The PDK used here is IHP SG13G2 with a modified .lib file: the timing, capacitance and power values were changed, while the .lef, .gds and wire RC files are unchanged. All results below are for the modified .lib, and differ from what the original PDK gives.

[src/rtl/ws2812_rx.sv]
// WS2812 single-wire NRZ receiver: measures high-pulse widths, rebuilds 24-bit
// pixel words MSB first, numbers them within the frame and flags protocol errors.
module ws2812_rx #(
  parameter int BIT_THRESH = 30,
  parameter int MIN_HIGH   = 5,
  parameter int HIGH_MAX   = 60,
  parameter int RST_CYCLES = 2500
) (
  input  logic        sys_clk,
  input  logic        sys_rst_n,
  input  logic        led_data_in,
  output logic        pix_valid,
  output logic [23:0] pix_data,
  output logic [5:0]  pix_num,
  output logic        frame_done,
  output logic [6:0]  frame_len,
  output logic        frame_err,
  output logic        rx_busy
);

  localparam logic [15:0] LP_THR  = 16'(BIT_THRESH);
  localparam logic [15:0] LP_MIN  = 16'(MIN_HIGH);
  localparam logic [15:0] LP_HMAX = 16'(HIGH_MAX);
  localparam logic [15:0] LP_RST  = 16'(RST_CYCLES);

  typedef enum logic [1:0] {
    S_WAIT_RST = 2'd0,
    S_IDLE     = 2'd1,
    S_HIGH     = 2'd2,
    S_LOW      = 2'd3
  } state_t;

  function automatic logic [15:0] f_sat_inc16(input logic [15:0] v);
    return (v == 16'hFFFF) ? v : v + 16'd1;
  endfunction

  function automatic logic [6:0] f_sat_inc7(input logic [6:0] v);
    return (v == 7'd127) ? v : v + 7'd1;
  endfunction

  state_t      r_state, w_state_nxt;
  logic        r_sync1, r_sync2, r_dly;
  logic [15:0] r_hi_cnt, r_lo_cnt, w_hi_nxt, w_lo_nxt, w_hi_inc, w_lo_inc;
  logic [4:0]  r_bit_cnt, w_bit_nxt;
  logic [23:0] r_shift, w_shift_nxt;
  logic [5:0]  r_idx, w_idx_nxt;
  logic [6:0]  r_fcnt, w_fcnt_nxt;
  logic        w_rise, w_fall, w_bit;
  logic        w_pv, w_fd, w_fe;
  logic [23:0] w_pdata;
  logic [5:0]  w_pnum;
  logic [6:0]  w_flen;

  assign w_rise   = r_sync2 & ~r_dly;
  assign w_fall   = ~r_sync2 & r_dly;
  assign w_hi_inc = f_sat_inc16(r_hi_cnt);
  assign w_lo_inc = f_sat_inc16(r_lo_cnt);
  assign w_bit    = (r_hi_cnt >= LP_THR);
  assign rx_busy  = (r_state == S_HIGH) || (r_state == S_LOW);

  always_comb begin
    w_state_nxt = r_state;
    w_hi_nxt    = r_hi_cnt;
    w_lo_nxt    = r_lo_cnt;
    w_bit_nxt   = r_bit_cnt;
    w_shift_nxt = r_shift;
    w_idx_nxt   = r_idx;
    w_fcnt_nxt  = r_fcnt;
    w_pv        = 1'b0;
    w_pdata     = pix_data;
    w_pnum      = pix_num;
    w_fd        = 1'b0;
    w_flen      = frame_len;
    w_fe        = 1'b0;
    case (r_state)
      S_WAIT_RST: begin
        if (r_sync2) begin
          w_lo_nxt = 16'd0;
        end else if (w_lo_inc >= LP_RST) begin
          w_lo_nxt    = 16'd0;
          w_state_nxt = S_IDLE;
        end else begin
          w_lo_nxt = w_lo_inc;
        end
      end
      S_IDLE: begin
        if (w_rise) begin
          w_hi_nxt    = 16'd1;
          w_state_nxt = S_HIGH;
        end
      end
      S_HIGH: begin
        if (w_fall) begin
          if (r_hi_cnt < LP_MIN) begin
            w_fe        = 1'b1;
            w_state_nxt = S_WAIT_RST;
          end else begin
            w_shift_nxt = {r_shift[22:0], w_bit};
            if (r_bit_cnt == 5'd23) begin
              w_pv       = 1'b1;
              w_pdata    = w_shift_nxt;
              w_pnum     = r_idx;
              w_idx_nxt  = r_idx + 6'd1;
              w_fcnt_nxt = f_sat_inc7(r_fcnt);
              w_bit_nxt  = 5'd0;
            end else begin
              w_bit_nxt = r_bit_cnt + 5'd1;
            end
            w_lo_nxt    = 16'd1;
            w_state_nxt = S_LOW;
          end
        end else if (w_hi_inc >= LP_HMAX) begin
          w_fe        = 1'b1;
          w_state_nxt = S_WAIT_RST;
        end else begin
          w_hi_nxt = w_hi_inc;
        end
      end
      S_LOW: begin
        if (w_rise) begin
          w_hi_nxt    = 16'd1;
          w_state_nxt = S_HIGH;
        end else if (w_lo_inc >= LP_RST) begin
          // A gap with a partial pixel pending is an error, not a frame end.
          if (r_bit_cnt == 5'd0) begin
            w_fd   = 1'b1;
            w_flen = r_fcnt;
          end else begin
            w_fe = 1'b1;
          end
          w_idx_nxt   = 6'd0;
          w_fcnt_nxt  = 7'd0;
          w_bit_nxt   = 5'd0;
          w_lo_nxt    = 16'd0;
          w_state_nxt = S_IDLE;
        end else begin
          w_lo_nxt = w_lo_inc;
        end
      end
      default: w_state_nxt = S_WAIT_RST;
    endcase
    if ((w_state_nxt == S_WAIT_RST) && (r_state != S_WAIT_RST)) begin
      w_bit_nxt   = 5'd0;
      w_idx_nxt   = 6'd0;
      w_fcnt_nxt  = 7'd0;
      w_shift_nxt = 24'd0;
      w_lo_nxt    = 16'd0;
    end
  end

  always_ff @(posedge sys_clk or negedge sys_rst_n) begin
    if (!sys_rst_n) begin
      r_sync1    <= 1'b0;
      r_sync2    <= 1'b0;
      r_dly      <= 1'b0;
      r_state    <= S_WAIT_RST;
      r_hi_cnt   <= 16'd0;
      r_lo_cnt   <= 16'd0;
      r_bit_cnt  <= 5'd0;
      r_shift    <= 24'd0;
      r_idx      <= 6'd0;
      r_fcnt     <= 7'd0;
      pix_valid  <= 1'b0;
      pix_data   <= 24'd0;
      pix_num    <= 6'd0;
      frame_done <= 1'b0;
      frame_len  <= 7'd0;
      frame_err  <= 1'b0;
    end else begin
      r_sync1    <= led_data_in;
      r_sync2    <= r_sync1;
      r_dly      <= r_sync2;
      r_state    <= w_state_nxt;
      r_hi_cnt   <= w_hi_nxt;
      r_lo_cnt   <= w_lo_nxt;
      r_bit_cnt  <= w_bit_nxt;
      r_shift    <= w_shift_nxt;
      r_idx      <= w_idx_nxt;
      r_fcnt     <= w_fcnt_nxt;
      pix_valid  <= w_pv;
      pix_data   <= w_pdata;
      pix_num    <= w_pnum;
      frame_done <= w_fd;
      frame_len  <= w_flen;
      frame_err  <= w_fe;
    end
  end

endmodule

[config.mk]
export PLATFORM = ihp-sg13g2
export DESIGN_NAME = ws2812_rx
export DESIGN_NICKNAME = d
export VERILOG_FILES = /design/src/rtl/ws2812_rx.sv
export SDC_FILE = /design/constraint.sdc
export NUM_CORES = 1
export LEC_CHECK = 0
export BUFFER_PORTS_ARGS = -buffer_cell sg13g2_buf_4
export CAP_MARGIN = 40
export CELL_PAD_IN_SITES_DETAIL_PLACEMENT = 0
export CELL_PAD_IN_SITES_GLOBAL_PLACEMENT = 2
export CORE_MARGIN = 30
export CORE_UTILIZATION = 45
export CTS_CLUSTER_SIZE = 8
export DETAILED_ROUTE_END_ITERATION = 6
export LIB_FILES = /design/modified/sg13g2_stdcell_typ_1p20V_25C.lib
export PLACE_DENSITY = 0.91
export SLEW_MARGIN = 40
export SYNTH_ARGS = -nofsm -noshare
export SYNTH_HDL_FRONTEND = slang
export SYNTH_SLANG_ARGS = --single-unit
[constraint.sdc]
create_clock -name sys_clk -period 2.2 [get_ports sys_clk]
set_clock_uncertainty 0.1 [all_clocks]
set_input_delay 0.33 -clock sys_clk [delete_from_list [all_inputs] [get_ports sys_clk]]
set_output_delay 0.33 -clock sys_clk [all_outputs]
set_load 0.005 [all_outputs]
[ihp-sg13g2_excerpts/config.mk]
# Some lines of ihp-sg13g2/config.mk
# The design's config.mk overrides what is set with ?=.
export DONT_USE_CELLS += \
sg13g2_lgcp_1 \
sg13g2_sighold \
sg13g2_slgcp_1 \
sg13g2_dfrbp_2
export IO_PLACER_V ?= Metal2
export IO_PLACER_H ?= Metal3
export MIN_ROUTING_LAYER    ?= Metal2
export MAX_ROUTING_LAYER    ?= Metal5
[ihp-sg13g2_excerpts/tech.lef]
# Some lines of ihp-sg13g2/lef/sg13g2_tech.lef
LAYER Metal2
  TYPE ROUTING ;
  DIRECTION VERTICAL ;
  PITCH 0.48 ;
  WIDTH 0.20 ;
END Metal2
LAYER Metal3
  TYPE ROUTING ;
  DIRECTION HORIZONTAL ;
  PITCH 0.42 ;
  WIDTH 0.20 ;
END Metal3
LAYER Metal4
  TYPE ROUTING ;
  DIRECTION VERTICAL ;
  PITCH 0.48 ;
  WIDTH 0.20 ;
END Metal4
LAYER Metal5
  TYPE ROUTING ;
  DIRECTION HORIZONTAL ;
  PITCH 0.42 ;
  WIDTH 0.20 ;
END Metal5
# Some lines of ihp-sg13g2/lef/sg13g2_stdcell.lef
SITE CoreSite
  CLASS CORE ;
  SIZE 0.48 BY 3.78 ;
END CoreSite
[ihp-sg13g2_excerpts/setRC.tcl]
# Some lines of ihp-sg13g2/setRC.tcl
# Resistance in kohm and capacitance in pF, per um of wire. Final timing uses extracted values instead.
set_layer_rc -layer Metal2 -resistance 2.53519E-03 -capacitance 1.69121E-04
set_layer_rc -layer Metal3 -resistance 1.54329E-03 -capacitance 1.82832E-04
set_layer_rc -layer Metal4 -resistance 6.31424E-04 -capacitance 1.66454E-04
set_layer_rc -layer Metal5 -resistance 6.84051E-04 -capacitance 8.57431E-05
set_wire_rc -signal -resistance 2.07259E-03 -capacitance 1.73072E-04
set_wire_rc -clock -resistance 2.48603E-03 -capacitance 1.44812E-04
[ihp-sg13g2_excerpts/modified/cells.lib]
/* modified .lib (not the original values) */
/* An excerpt, not the whole library; the values are the modified ones that the flow read. It holds,
   for a selection of cell families, the type with the most total area after synthesis of the first
   run. Some cells of the worst setup path after synthesis of the first run are included. Delay
   tables are given for some arcs of that path, cut to the rows and columns near its slews and
   loads. Where several tables fit an arc's edges, the slowest sets its delay; tables that set no
   delay on this path are left out. The other tables are samples, cut to their first index points.
   Everything else is left out. */
/* /design/modified/sg13g2_stdcell_typ_1p20V_25C.lib (modified) */
library (sg13g2_stdcell_typ_1p20V_25C) {
  delay_model : table_lookup;
  capacitive_load_unit (1,pf);
  leakage_power_unit : "1pW";
  time_unit : "1ns";
  voltage_unit : "1V";
  nom_voltage : 1.2;
  power_lut_template (POWER_7x7ds1) {
    variable_1 : input_transition_time;
    variable_2 : total_output_net_capacitance;
  }
  lu_table_template (TIMING_DELAY_7x7ds1) {
    variable_1 : input_net_transition;
    variable_2 : total_output_net_capacitance;
  }
  power_lut_template (passive_POWER_7x1ds1) {
    variable_1 : input_transition_time;
  }
  cell (sg13g2_a21oi_1) {
    area : 9.072;
    pin (Y) {
      direction : "output";
      function : "!((A1*A2)+B1)";
      timing () {
        related_pin : "A2";
        timing_sense : negative_unate;
        timing_type : combinational;
        cell_fall (TIMING_DELAY_7x7ds1) {
          index_1 ("0.174, 0.3294");
          index_2 ("0.001, 0.0234");
          values ( \
            "0.0813958, 0.185051", \
            "0.10483, 0.232519" \
          );
        }
      }
    }
    pin (A1) {
      direction : "input";
      capacitance : 0.00328517;
    }
    pin (A2) {
      direction : "input";
      capacitance : 0.00332394;
    }
    pin (B1) {
      direction : "input";
      capacitance : 0.00313734;
    }
  }
  cell (sg13g2_a22oi_1) {
    area : 10.8486;
    cell_leakage_power : 145.808;
    pin (Y) {
      direction : "output";
      function : "!((A1*A2)+(B1*B2))";
      internal_power () {
        related_pin : "B2";
        rise_power (POWER_7x7ds1) {
          index_1 ("0.0186, 0.0966");
          index_2 ("0.001, 0.0234, 0.039");
          values ( \
            "0.00267612, 0.00292882, 0.00291662", \
            "0.00240226, 0.00269498, 0.00275746" \
          );
        }
      }
    }
    pin (A1) {
      direction : "input";
      capacitance : 0.00338293;
    }
    pin (A2) {
      direction : "input";
      capacitance : 0.0033743;
    }
    pin (B1) {
      direction : "input";
      capacitance : 0.00331128;
    }
    pin (B2) {
      direction : "input";
      capacitance : 0.00328678;
    }
  }
  cell (sg13g2_and2_1) {
    area : 9.072;
    cell_leakage_power : 162.38;
    pin (X) {
      direction : "output";
      function : "(A*B)";
      timing () {
        related_pin : "A";
        timing_sense : positive_unate;
        timing_type : combinational;
        cell_rise (TIMING_DELAY_7x7ds1) {
          index_1 ("0.0186, 0.0966, 0.174");
          index_2 ("0.001, 0.0234, 0.039");
          values ( \
            "0.0550269, 0.112118, 0.148392", \
            "0.0817444, 0.139643, 0.175854", \
            "0.0992771, 0.157862, 0.19426" \
          );
        }
      }
    }
    pin (A) {
      direction : "input";
      capacitance : 0.00277139;
    }
    pin (B) {
      direction : "input";
      capacitance : 0.00276437;
    }
  }
  cell (sg13g2_buf_1) {
    area : 7.2576;
    cell_leakage_power : 108.111;
    pin (X) {
      direction : "output";
      function : "A";
    }
    pin (A) {
      direction : "input";
      capacitance : 0.00307821;
    }
  }
  cell (sg13g2_buf_2) {
    area : 9.072;
    pin (X) {
      direction : "output";
      function : "A";
      timing () {
        related_pin : "A";
        timing_sense : positive_unate;
        timing_type : combinational;
        cell_rise (TIMING_DELAY_7x7ds1) {
          index_1 ("0.0186, 0.0966, 0.174");
          index_2 ("0.001, 0.0468, 0.078");
          values ( \
            "0.035323, 0.0795073, 0.107079", \
            "0.0589103, 0.103775, 0.131317", \
            "0.0741718, 0.11997, 0.147554" \
          );
        }
      }
    }
    pin (A) {
      direction : "input";
      capacitance : 0.00356219;
    }
  }
  cell (sg13g2_dfrbpq_1) {
    area : 48.9888;
    cell_leakage_power : 525.831;
    pin (Q) {
      direction : "output";
      function : "IQ";
      timing () {
        related_pin : "CLK";
        timing_sense : non_unate;
        timing_type : rising_edge;
        cell_fall (TIMING_DELAY_7x7ds1) {
          index_1 ("0.0186, 0.0966, 0.174");
          index_2 ("0.001, 0.0234");
          values ( \
            "0.092571, 0.125471", \
            "0.115136, 0.148112", \
            "0.130306, 0.163264" \
          );
        }
      }
    }
    pin (CLK) {
      direction : "input";
      capacitance : 0.00288047;
      internal_power () {
        rise_power (passive_POWER_7x1ds1) {
          index_1 ("0.0186, 0.0966, 0.174");
          values ( \
            "0.0146922, 0.0141785, 0.0142136" \
          );
        }
      }
    }
    pin (D) {
      direction : "input";
      capacitance : 0.0014764;
    }
    pin (RESET_B) {
      direction : "input";
      capacitance : 0.00529013;
    }
    ff (IQ,IQN) {
      clear : "RESET_B'";
      clocked_on : "CLK";
      next_state : "D";
    }
  }
  cell (sg13g2_inv_1) {
    area : 5.4432;
    cell_leakage_power : 76.2339;
    pin (Y) {
      direction : "output";
      function : "!(A)";
      timing () {
        related_pin : "A";
        timing_sense : negative_unate;
        timing_type : combinational;
        cell_rise (TIMING_DELAY_7x7ds1) {
          index_1 ("0.0186, 0.0966");
          index_2 ("0.001, 0.0234");
          values ( \
            "0.0131614, 0.054334", \
            "0.0254934, 0.0815226" \
          );
        }
      }
    }
    pin (A) {
      direction : "input";
      capacitance : 0.00341227;
    }
  }
  cell (sg13g2_mux2_1) {
    area : 18.144;
    cell_leakage_power : 216.778;
    pin (X) {
      direction : "output";
      function : "(!S*A0)+(S*A1)";
      timing () {
        related_pin : "S";
        timing_sense : negative_unate;
        timing_type : combinational;
        when : "(A0 * !A1)";
        cell_fall (TIMING_DELAY_7x7ds1) {
          index_1 ("0.0966, 0.174");
          index_2 ("0.001, 0.0234");
          values ( \
            "0.0911558, 0.126138", \
            "0.102431, 0.137351" \
          );
        }
      }
      internal_power () {
        related_pin : "S";
        rise_power (POWER_7x7ds1) {
          index_1 ("0.0186, 0.0966, 0.174");
          index_2 ("0.001, 0.0234");
          values ( \
            "0.00989368, 0.0103085", \
            "0.00979412, 0.0101879", \
            "0.00976011, 0.0100768" \
          );
        }
      }
    }
    pin (A0) {
      direction : "input";
      capacitance : 0.00397619;
    }
    pin (A1) {
      direction : "input";
      capacitance : 0.00412499;
    }
    pin (S) {
      direction : "input";
      capacitance : 0.00722194;
    }
  }
  cell (sg13g2_nand2b_1) {
    area : 9.072;
    pin (Y) {
      direction : "output";
      function : "!(!A_N*B)";
      timing () {
        related_pin : "B";
        timing_sense : negative_unate;
        timing_type : combinational;
        cell_rise (TIMING_DELAY_7x7ds1) {
          index_1 ("0.0186, 0.0966");
          index_2 ("0.001, 0.0234");
          values ( \
            "0.0188328, 0.0651508", \
            "0.0376842, 0.0963562" \
          );
        }
      }
    }
    pin (A_N) {
      direction : "input";
      capacitance : 0.00221976;
    }
    pin (B) {
      direction : "input";
      capacitance : 0.00299512;
    }
  }
  cell (sg13g2_nand3_1) {
    area : 9.072;
    cell_leakage_power : 73.2352;
    pin (Y) {
      direction : "output";
      function : "!(A*B*C)";
    }
    pin (A) {
      direction : "input";
      capacitance : 0.00285097;
    }
    pin (B) {
      direction : "input";
      capacitance : 0.0029794;
    }
    pin (C) {
      direction : "input";
      capacitance : 0.00294938;
    }
  }
  cell (sg13g2_nor3_1) {
    area : 9.072;
    cell_leakage_power : 90.3299;
    pin (Y) {
      direction : "output";
      function : "!(A+B+C)";
      timing () {
        related_pin : "A";
        timing_sense : negative_unate;
        timing_type : combinational;
        cell_rise (TIMING_DELAY_7x7ds1) {
          index_1 ("0.0186, 0.0966");
          index_2 ("0.001, 0.0234, 0.039");
          values ( \
            "0.0498983, 0.179141, 0.267892", \
            "0.066521, 0.19694, 0.285969" \
          );
        }
      }
    }
    pin (A) {
      direction : "input";
      capacitance : 0.0040046;
    }
    pin (B) {
      direction : "input";
      capacitance : 0.00401961;
    }
    pin (C) {
      direction : "input";
      capacitance : 0.00385535;
    }
  }
  cell (sg13g2_o21ai_1) {
    area : 9.072;
    cell_leakage_power : 125.374;
    pin (Y) {
      direction : "output";
      function : "!((A1+A2)*B1)";
      timing () {
        related_pin : "A1";
        timing_sense : negative_unate;
        timing_type : combinational;
        cell_rise (TIMING_DELAY_7x7ds1) {
          index_1 ("0.0186, 0.0966");
          index_2 ("0.001, 0.0234, 0.039");
          values ( \
            "0.05481, 0.183374, 0.271407", \
            "0.0781856, 0.209946, 0.298211" \
          );
        }
      }
    }
    pin (A1) {
      direction : "input";
      capacitance : 0.00431558;
    }
    pin (A2) {
      direction : "input";
      capacitance : 0.00427597;
    }
    pin (B1) {
      direction : "input";
      capacitance : 0.00410833;
    }
  }
  cell (sg13g2_or2_1) {
    area : 9.072;
    pin (X) {
      direction : "output";
      function : "(A+B)";
      timing () {
        related_pin : "A";
        timing_sense : positive_unate;
        timing_type : combinational;
        cell_fall (TIMING_DELAY_7x7ds1) {
          index_1 ("0.0186, 0.0966");
          index_2 ("0.001, 0.0234, 0.039");
          values ( \
            "0.049146, 0.0834093, 0.102504", \
            "0.0647066, 0.0994057, 0.118518" \
          );
        }
      }
    }
    pin (A) {
      direction : "input";
      capacitance : 0.00353031;
    }
    pin (B) {
      direction : "input";
      capacitance : 0.00328488;
    }
  }
  cell (sg13g2_or3_1) {
    area : 12.7008;
    cell_leakage_power : 93.8807;
    pin (X) {
      direction : "output";
      function : "(A+B+C)";
    }
    pin (A) {
      direction : "input";
      capacitance : 0.00370975;
    }
    pin (B) {
      direction : "input";
      capacitance : 0.00361451;
    }
    pin (C) {
      direction : "input";
      capacitance : 0.0034364;
    }
  }
  cell (sg13g2_xnor2_1) {
    area : 14.5152;
    cell_leakage_power : 208.401;
    pin (Y) {
      direction : "output";
      function : "!(A^B)";
      timing () {
        related_pin : "A";
        timing_sense : non_unate;
        timing_type : combinational;
        cell_rise (TIMING_DELAY_7x7ds1) {
          index_1 ("0.0186, 0.0966, 0.174");
          index_2 ("0.001, 0.0234, 0.039");
          values ( \
            "0.041885, 0.14354, 0.212787", \
            "0.0630921, 0.168309, 0.237837", \
            "0.0762663, 0.189703, 0.259831" \
          );
        }
      }
    }
    pin (A) {
      direction : "input";
      capacitance : 0.0069148;
    }
    pin (B) {
      direction : "input";
      capacitance : 0.00625862;
    }
  }
}
The following results are with the modified .lib, not the original.
### Word-level counts from Yosys, hierarchy flattened

Index checks and enable logic that the tools add are counted.

* register bits: 118
* input port bits: 3
* output and inout port bits: 41

* add/subtract/negate cells: 5
* order comparisons: 4
* equality and inequality tests: 17
* muxes and demuxes: 62
* bitwise operators: 6
* reduce and logical (&&, ||, !) cells: 20

Operators by type and width (count)
* 16-bit two-way mux: 11
* 23-bit two-way mux: 4
* 7-bit two-way mux: 7
* 16-bit case mux with 3 select lines: 1
* 6-bit two-way mux: 6
* 16-bit by 1-bit adder with 16-bit output (second input constant): 2
* 16-bit equality test (second input constant): 2
* 16-bit case mux with 2 select lines: 1
* 5-bit two-way mux: 6
* 16-bit by 12-bit greater-or-equal comparator with 1-bit output (second input constant): 1
* 16-bit by 5-bit greater-or-equal comparator with 1-bit output (second input constant): 1
* 16-bit by 6-bit greater-or-equal comparator with 1-bit output (second input constant): 1
* 16-bit by 3-bit < comparator with 1-bit output (second input constant): 1
* 4-bit AND reduction: 4
* 1-bit two-way mux: 14
* 2-bit two-way mux: 7
* 7-bit case mux with 2 select lines: 1
* 3-bit by 2-bit != test with 1-bit output (second input constant): 4
* 6-bit case mux with 2 select lines: 1
* 5-bit case mux with 2 select lines: 1
* 2-bit case mux with 4 select lines: 1
* 2-bit nonzero test: 4
* 7-bit by 1-bit adder with 7-bit output (second input constant): 1
* 7-bit equality test (second input constant): 1
* 22 further kinds: 31

### Depth between registers and ports, before layout

Gate-level depths: netlist of the first run.

* depth after elaboration: 10
* gate-level depth with buffers: 10
* gate-level depth less buffers: 7

### Least setup slack after synthesis of the first run

OpenSTA, ideal clock, no wires.

* path kind: reg-to-reg
* from: reg r_hi_cnt[0]
* to: reg pix_num[5]
* setup time: 70 ps
* arrival: 822 ps
* data required time: 2030 ps
* setup slack: 1208 ps
* stages on the path, launching flop included: 10
* period minus slack after synthesis: 992 ps
* path through: dfrbpq_1 > buf_4 > or2_1 > a221oi_1 > a21oi_1 > buf_4 > nand2b_1 > buf_2 > buf_2 > mux2_1

* cells in the longest elaborated chain, start to end: 3

RTL lines
* start: declaration: RTL line 43 `logic [15:0] r_hi_cnt, r_lo_cnt, w_hi_nxt, w_lo_nxt, w_hi_inc, w_lo_inc;`
* start signal: assignment: RTL line 174 `r_hi_cnt <= w_hi_nxt;`
* 16-bit by 3-bit < comparator with 1-bit output: RTL line 94 `if (r_hi_cnt < LP_MIN) begin`
* 1-bit NOT (no source line)
* 4-bit AND reduction (no source line)
* end signal: assignment: RTL line 182 `pix_num <= w_pnum;`
* end: declaration: RTL line 14 `output logic [5:0] pix_num,`

Every way passes these cells.
A chain may end at the register's enable or synchronous reset.

### Worst setup path in the final report of the first run

* from: reg r_hi_cnt[1]
* to: reg pix_data[16]

* cells in the longest elaborated chain, start to end: 3

RTL lines
* 16-bit by 3-bit < comparator with 1-bit output: RTL line 94
* 1-bit NOT (no source line)
* 4-bit AND reduction (no source line)
* end signal: assignment: RTL line 181 `pix_data <= w_pdata;`
* end: declaration: RTL line 13 `output logic [23:0] pix_data,`

Every way passes these cells.

### Cells and area after synthesis of the first run, for the excerpt's cell types

Cells by type
* dfrbpq_1: count 114, area of all instances 5584.7 µm²
* mux2_1: count 39, area of all instances 707.6 µm²
* a22oi_1: count 28, area of all instances 303.8 µm²
* nand3_1: count 31, area of all instances 281.2 µm²
* o21ai_1: count 31, area of all instances 281.2 µm²
* inv_1: count 45, area of all instances 244.9 µm²
* and2_1: count 17, area of all instances 154.2 µm²
* a21oi_1: count 14, area of all instances 127.0 µm²
* nand2b_1: count 13, area of all instances 117.9 µm²
* or3_1: count 8, area of all instances 101.6 µm²
* nor3_1: count 11, area of all instances 99.8 µm²
* buf_1: count 12, area of all instances 87.1 µm²
* buf_2: count 6, area of all instances 54.4 µm²
* or2_1: count 6, area of all instances 54.4 µm²
* xnor2_1: count 1, area of all instances 14.5 µm²
* other types (13): count 91, area of all instances 930.8 µm²
* all cells: count 467, area of all instances 9145.3 µm²

### Worst setup path after synthesis of the first run, arc by arc

OpenSTA, ideal clock, no wires.

* path kind: reg-to-reg
* launch clock arrival: 0.0000 ns

Arc by arc
* dfrbpq_1: pins CLK to Q, transitions rise to fall, input slew 0.0000 ns, fanout 1, output load 0.0048 pF, arc delay 0.0928 ns, arrival at the output 0.0928 ns
* buf_4: pins A to X, transitions fall to fall, input slew 0.0153 ns, fanout 9, output load 0.0292 pF, arc delay 0.0506 ns, arrival at the output 0.1434 ns
* or2_1: pins A to X, transitions fall to fall, input slew 0.0232 ns, fanout 1, output load 0.0032 pF, arc delay 0.0534 ns, arrival at the output 0.1968 ns
* a221oi_1: pins B1 to Y, transitions fall to rise, input slew 0.0154 ns, fanout 4, output load 0.0132 pF, arc delay 0.1815 ns, arrival at the output 0.3783 ns
* a21oi_1: pins A2 to Y, transitions rise to fall, input slew 0.2068 ns, fanout 1, output load 0.0048 pF, arc delay 0.1049 ns, arrival at the output 0.4832 ns
* buf_4: pins A to X, transitions fall to fall, input slew 0.0627 ns, fanout 8, output load 0.0246 pF, arc delay 0.0630 ns, arrival at the output 0.5463 ns
* nand2b_1: pins B to Y, transitions fall to rise, input slew 0.0220 ns, fanout 1, output load 0.0036 pF, arc delay 0.0251 ns, arrival at the output 0.5714 ns
* buf_2: pins A to X, transitions rise to rise, input slew 0.0214 ns, fanout 5, output load 0.0180 pF, arc delay 0.0526 ns, arrival at the output 0.6240 ns
* buf_2: pins A to X, transitions rise to rise, input slew 0.0303 ns, fanout 10, output load 0.0729 pF, arc delay 0.1062 ns, arrival at the output 0.7302 ns
* mux2_1: pins S to X, transitions rise to fall, input slew 0.0988 ns, fanout 1, output load 0.0015 pF, arc delay 0.0922 ns, arrival at the output 0.8224 ns

* arrival: 0.8224 ns
* data required time: 2.0301 ns
* setup slack: 1.2077 ns

The following results are with the modified .lib, not the original.
==> results.json, run 1 <==
{
  "critical_path.startpoint_type": "register",
  "tritoncts_num_sinks": 114,
  "grt_overflow": 0,
  "clkLatencyLatePin_ns": 0.24,
  "yosys_register_bits": 114,
  "drt-total-wl_mm": 15.5,
  "rows": 37,
  "final_max_slew_viol_count": 0,
  "i_o_pins": 44,
  "synth_warnings": 1,
  "cts-root-to-sink-buffers": 3,
  "critical_path_required_ns": 2.28,
  "clk_pin_slew_worst_paths_ns": 0.01,
  "worst_hold_path_type": "reg2reg",
  "timing.reg2reg.worst_path_depth": 7,
  "grt_setup_unrepaired": "no",
  "post_synth_main_area_contributors": "dfrbpq_1 61%, mux2_1 7.7%, a22oi_1 3.3%",
  "pre_cts_slack_ns": 0.863,
  "clock_tree.htree_level_count": 5,
  "grt.total_usage_pct": 5.11,
  "drtPass1Iterations": 4,
  "failed_checks": "fanout limit",
  "antenna-diode-count": 0,
  "synth_fp_nets": 470,
  "tapcells_inserted": 0,
  "ir_drop_worst_case_vdd_mv": 6.12,
  "setup_tns_ns": 0,
  "syn_area_per_cell_um2": 19.6,
  "die-height_um": 203,
  "initial_utilization_pct": 46.0,
  "cts_tree": "built",
  "cts_hold_buf": 0,
  "synth_area_leader_cell": "dfrbpq_1",
  "post_drt_via_cell_ratio": 6.31,
  "timing.critical_path.fanout_max": 8,
  "design.die.area_um2": 41000,
  "yosys.area.top_type_share_pct": 61.1,
  "final_net_count": 581,
  "worst_hold_path.num_cells": 0,
  "worst_slew_margin_rel_pct": 87.0,
  "post_cts_resize_count": 0,
  "final_layout_size_suffix_gt1_share_pct": 15.8,
  "core_um2": 19900,
  "leakage_nw": 549,
  "post_synth_num_cell_types": 28,
  "grt_start_max_net_pins": 17,
  "drv_fanout": 1,
  "post-cts-setup-buffer-count": 0,
  "fp.dieW_um": 203,
  "run_status": "finished, violations left",
  "final.min_clock_period_ns": 1.33,
  "setup-violations-final": 0,
  "mean_routed_wirelength_per_cell_um": 26.3,
  "drtAntennaViolNets": 0,
  "antenna_violations_before_repair": 0,
  "hold_violations": 0,
  "critical_path_class": "reg2reg",
  "highest_count_cells_in_the_layout_ignoring_fill_and_taps": "114 x dfrbpq_1, 51 x buf_1, 45 x inv_1",
  "cellPowerDensity_nw_per_um2": 611,
  "worstSetupEndpointType": "register",
  "synth_area_um2": 9150,
  "commonest_non_fill_non_tap_cell_in_the_layout": "dfrbpq_1",
  "post-route-drc-count": 0,
  "maximum_frequency_from_static_timing_analysis_mhz": 754,
  "drt_first_iter_violations": 204,
  "via_count": 3723,
  "final_critical_path_setup_slack_ns": 0.873,
  "global_route_wire_length_before_repair_mm": 25.2,
  "drv.max_cap_violation_count": 0,
  "gp_routability_congestion": 0.506,
  "cts_root_buffer": "buf_8",
  "synth_sequential_area_ratio_pct": 61.1,
  "worst_pin_slew_ns": 0.327,
  "port_buffer_count": 43,
  "place.detailed.hpwl_mm": 11.0,
  "share_of_the_cycle_needed_by_the_critical_path_after_routing_pct": 60.3,
  "first_global_vias": 3929,
  "cts_inserted_buffers": 49,
  "syn2layout_area_growth_pct": 25.5,
  "worst_ep_arrival_time_ns": 1.40,
  "post_syn_instances": 467
}
[synth_stat cells]
cell type	number
mux2_1	39
or4_1	2
inv_1	45
xnor2_1	1
buf_1	12
buf_4	2
nor2b_1	5
a21oi_1	14
and4_1	2
a221oi_1	3
nor4_2	1
nand2_1	24
nor4_1	7
and3_1	4
nor3_1	11
dfrbpq_1	114
a22oi_1	28
nand3_1	31
a21o_1	13
buf_2	6
nand2b_1	13
or2_1	6
nand4_1	10
nor2_1	13
and2_1	17
o21ai_1	31
nand3b_1	5
or3_1	8
[final cells by class]
type                            instances  area (µm²)
Clock buffer                           63        1610
Fill cell                             990        8400
Inverter                               45         245
Multi-Input combinational cell        288        3150
Sequential cell                       114        5580
Timing Repair Buffer                   80         893
[path summary, 6_finish.rpt]
kind                                   from           end  slack, ns
min in group asynchronous         sys_rst_n   r_lo_cnt[5]       0.12
worst min register to register      r_sync1       r_sync2       0.02
worst max-delay path            r_hi_cnt[1]  pix_data[16]       0.87
max in group asynchronous         sys_rst_n    pix_num[4]       1.35
worst min-delay path                r_sync1       r_sync2       0.02
worst max register to register  r_hi_cnt[1]  pix_data[16]       0.87
[through the flow]
step	power (mW)	area [µm²]	util (%)	hold slack, ns	std cells
finish	7.01	11500	57.7	0.0171	590
global route	7.15	11500	57.7	0.0200	590
CTS	7.04	11500	57.7	0.0182	590
detailed placement	3.83	9870	49.7	0.00985	527
global placement	3.83	9870	49.7	0.0104	527
floorplan	3.79	9150	-	0.00905	467
[layer usage]
layer | global-route usage, % | routed length [µm]
Metal2 | 13.0 | 8540
Metal3 | 7.94 | 6790
Metal4 | 0.0635 | 194
Metal5 | 0 | 0
[worst max-delay path, stage by stage, from the launching register on]
cell and delay, ns:
dfrbpq_1 0.14, or2_1 0.06, a221oi_1 0.24, a21oi_1 0.14, nand2b_1 0.11, buf_1 0.17, buf_1 0.19, mux2_1 0.11
[state kept, by name, summed over array words and instances (netlist names)]
name	count
pix_valid	1
r_sync2	1
pix_data	24
r_lo_cnt	12
r_sync1	1
r_idx	6
r_hi_cnt	16
frame_len	7
frame_done	1
pix_num	6
frame_err	1
r_dly	1
r_bit_cnt	5
r_fcnt	7
r_shift	23
r_state	2
[kinds of logic (layout without fill, tap and decap cells)]
group	count (synthesis)	count (layout)	synth area share, %
AND/OR/NAND/NOR	159	159	16.4
flip-flops	114	114	61.1
AO/OA/AOI/OAI	89	89	10.1
buffers and inverters	65	188	4.54
multiplexers	39	39	7.74
XOR/XNOR	1	1	0.159
[report_power, final]
| group | switching (mW) | total, mW | internal [mW] |
|---|---|---|---|
| logic | 0.0411 | 0.0552 | 0.0140 |
| registers | 0.00536 | 3.76 | 3.75 |
| clock network | 0.959 | 3.20 | 2.24 |
Note: power is estimated with default switching activity, not from simulation.
==> inputs of run 2 (changes only) <==
CORE_UTILIZATION = 37   (was 45)
PLACE_DENSITY = 0.81   (was 0.91)
clock period = 1.14 ns   (was 2.2 ns; I/O delays follow)
The following results are with the modified .lib, not the original.
==> run 2 against run 1 <==
Net effect:
- the flow still finishes with violations (fanout limit)
- total power increased by 94%
- largest cell class unchanged
- sequential power is 93% higher
- clock power is 94% higher
- first-iteration DRC count decreased by 31%
- critical endpoint is now r_bit_cnt[4]
- non-clock buffer count is 33 higher
==> results.json, run 2 (synthesis results as in run 1) <==
{
  "wl_metal3_mm": 7.28,
  "initial_utilization_pct": 37.6,
  "worst_hold_path.num_cells": 0,
  "i_o_pins": 44,
  "clkLatencyLatePin_ns": 0.24,
  "drv_fanout": 1,
  "timing.critical_path.max_delay_family": "compound AO/OA/AOI/OAI gates",
  "timing.critical_path.buf_inv": 1,
  "critical_path_required_ns": 1.20,
  "final_net_count": 614,
  "design.die.area_um2": 47200,
  "maximum_frequency_from_static_timing_analysis_mhz": 911,
  "drt_first_iter_violations": 141,
  "critical_path.startpoint_type": "register",
  "crit-reg2reg-launch": "r_hi_cnt[1]",
  "largest_reg_flops": 24,
  "setup-violations-final": 0,
  "core_um2": 24300,
  "final.fill_count": 1372,
  "total_power_mw": 13.6,
  "worst_pin_slew_ns": 0.199,
  "cts-root-to-sink-buffers": 3,
  "cts_root_buffer": "buf_8",
  "place.detailed.hpwl_mm": 11.3,
  "tritoncts_num_sinks": 114,
  "cts_tree": "built",
  "mean_routed_wirelength_per_cell_um": 25.3,
  "cellPowerDensity_nw_per_um2": 1150,
  "critical-path-max-stage-delay_ns": 0.14,
  "wl_metal2_mm": 8.10,
  "critical_path.cell_chain": "a21o_1 -> a21o_1 -> o21ai_1 -> buf_2 -> and2_1 -> a21oi_1 -> o21ai_1",
  "first_global_vias": 4003,
  "antenna-diode-count": 0,
  "final_critical_path_setup_slack_ns": 0.0425,
  "dp_cells": 553,
  "die-height_um": 217,
  "grt.total_usage_pct": 4.46,
  "ir_drop_worst_case_vdd_mv": 21.8,
  "post_drt_via_cell_ratio": 6.13,
  "critical_path_class": "reg2reg",
  "antenna_violations_before_repair": 0,
  "worst_slew_margin_rel_pct": 92.1,
  "post-route-drc-count": 0,
  "leakage_nw": 764,
  "r2r-end": "r_bit_cnt[4]",
  "port_buffer_count": 43,
  "timing.reg2reg.worst_path_depth": 7,
  "final_max_slew_viol_count": 0,
  "drtPass1Iterations": 4,
  "grt_overflow": 0,
  "rows": 41,
  "minimum_setup_slack_among_reg_to_reg_paths_ns": 0.04,
  "final-instance-count-excl-fill": 623,
  "worst_ep_arrival_time_ns": 1.16,
  "highest_count_cells_in_the_layout_ignoring_fill_and_taps": "114 x dfrbpq_1, 70 x buf_1, 45 x inv_1",
  "ff_latch_area_um2": 5580,
  "hold_violations": 0,
  "tapcells_inserted": 0,
  "worst_hold_path_type": "reg2reg",
  "syn2layout_area_growth_pct": 28.9,
  "pre_cts_slack_ns": 0.0420,
  "worstHoldEndpoint": "r_sync2",
  "clock_tree.htree_level_count": 5,
  "gp_routability_congestion": 0.515,
  "routed-wl-metal4_um": 349,
  "multi_input_area_um2": 3150,
  "final.min_clock_period_ns": 1.10,
  "drt-total-wl_mm": 15.7,
  "global_route_wire_length_before_repair_mm": 25.0,
  "final_layout_size_suffix_gt1_share_pct": 17.0,
  "max_flop_register": "pix_data",
  "setup_tns_ns": 0,
  "cts_inserted_buffers": 49,
  "failed_checks": "fanout limit",
  "drv.max_cap_violation_count": 0,
  "drtAntennaViolNets": 0,
  "reg_top3": "pix_data x24, r_shift x23, r_hi_cnt x16",
  "fp.dieW_um": 217,
  "worstSetupEndpointType": "register",
  "grt_start_max_net_pins": 17,
  "timing.critical_path.fanout_max": 8,
  "commonest_non_fill_non_tap_cell_in_the_layout": "dfrbpq_1",
  "run_status": "finished, violations left",
  "timing.critical_path.slowest_stage_cell": "dfrbpq_1",
  "clk_pin_slew_worst_paths_ns": 0.02,
  "worst_hold_startpoint": "r_sync1",
  "share_of_the_cycle_needed_by_the_critical_path_after_routing_pct": 96.3,
  "via_count": 3818,
  "final_core_utilization_pct": 48.5
}
-- run 2: cell count changes in the layout (fill, tap and decap cells not counted), sizes merged --
cell,change
buf,+31
dlygate4sd3,+2
-- run 2: power breakdown --
group / switching [mW] / internal, mW
clock: 1.88 / 4.33
combinational: 0.0818 / 0.0376
sequential: 0.0103 / 7.24
-- run 2: area by class of cell --
type                       count  share of cell area (%)
sequential                   114                    47.4
clock buffer                  63                    13.6
multi-input combinational    288                    26.7
timing repair buffer         113                    10.2
inverter                      45                    2.08
-- run 2: per-stage QoR --
| stage | hold slack [ns] | instance area [µm²] |
|---|---|---|
| floorplan | 0.00905 | 9150 |
| global placement | 0.00977 | 10100 |
| detailed placement | 0.0103 | 10100 |
| CTS | 0.0127 | 11700 |
| global route | 0.0155 | 11800 |
| finish | 0.0125 | 11800 |
-- run 2: timing repair --
action / 4_1_cts / 5_1_grt
hold endpoints to repair: 2 / 0
hold buffers: 2 / 0
setup buffers: 0 / 5
resized for setup: 0 / 1
setup endpoints to repair: 0 / 52
-- run 2: metal layers --
layer / track usage (%) / part of all wire [%] / up-vias
Metal1: - / - / 2044
Metal2: 10.4 / 52 / 1726
Metal3: 7.61 / 46 / 48
Metal4: 0.146 / 2.2 / 0
Metal5: 0 / 0 / -
-- run 2: worst max-delay path by stage --
stage,startpoint,endpoint,slack (ns),cells after the start
2_1_floorplan,r_hi_cnt[0],pix_num[5],0.15,9
3_5_place_dp,r_hi_cnt[1],r_shift[5],0.04,7
3_3_place_gp,r_hi_cnt[1],r_shift[3],0.05,7
5_1_grt,r_hi_cnt[1],r_fcnt[1],-0.02,7
6_report,r_hi_cnt[1],r_bit_cnt[4],0.04,7
4_1_cts,r_hi_cnt[1],r_shift[6],0.03,7
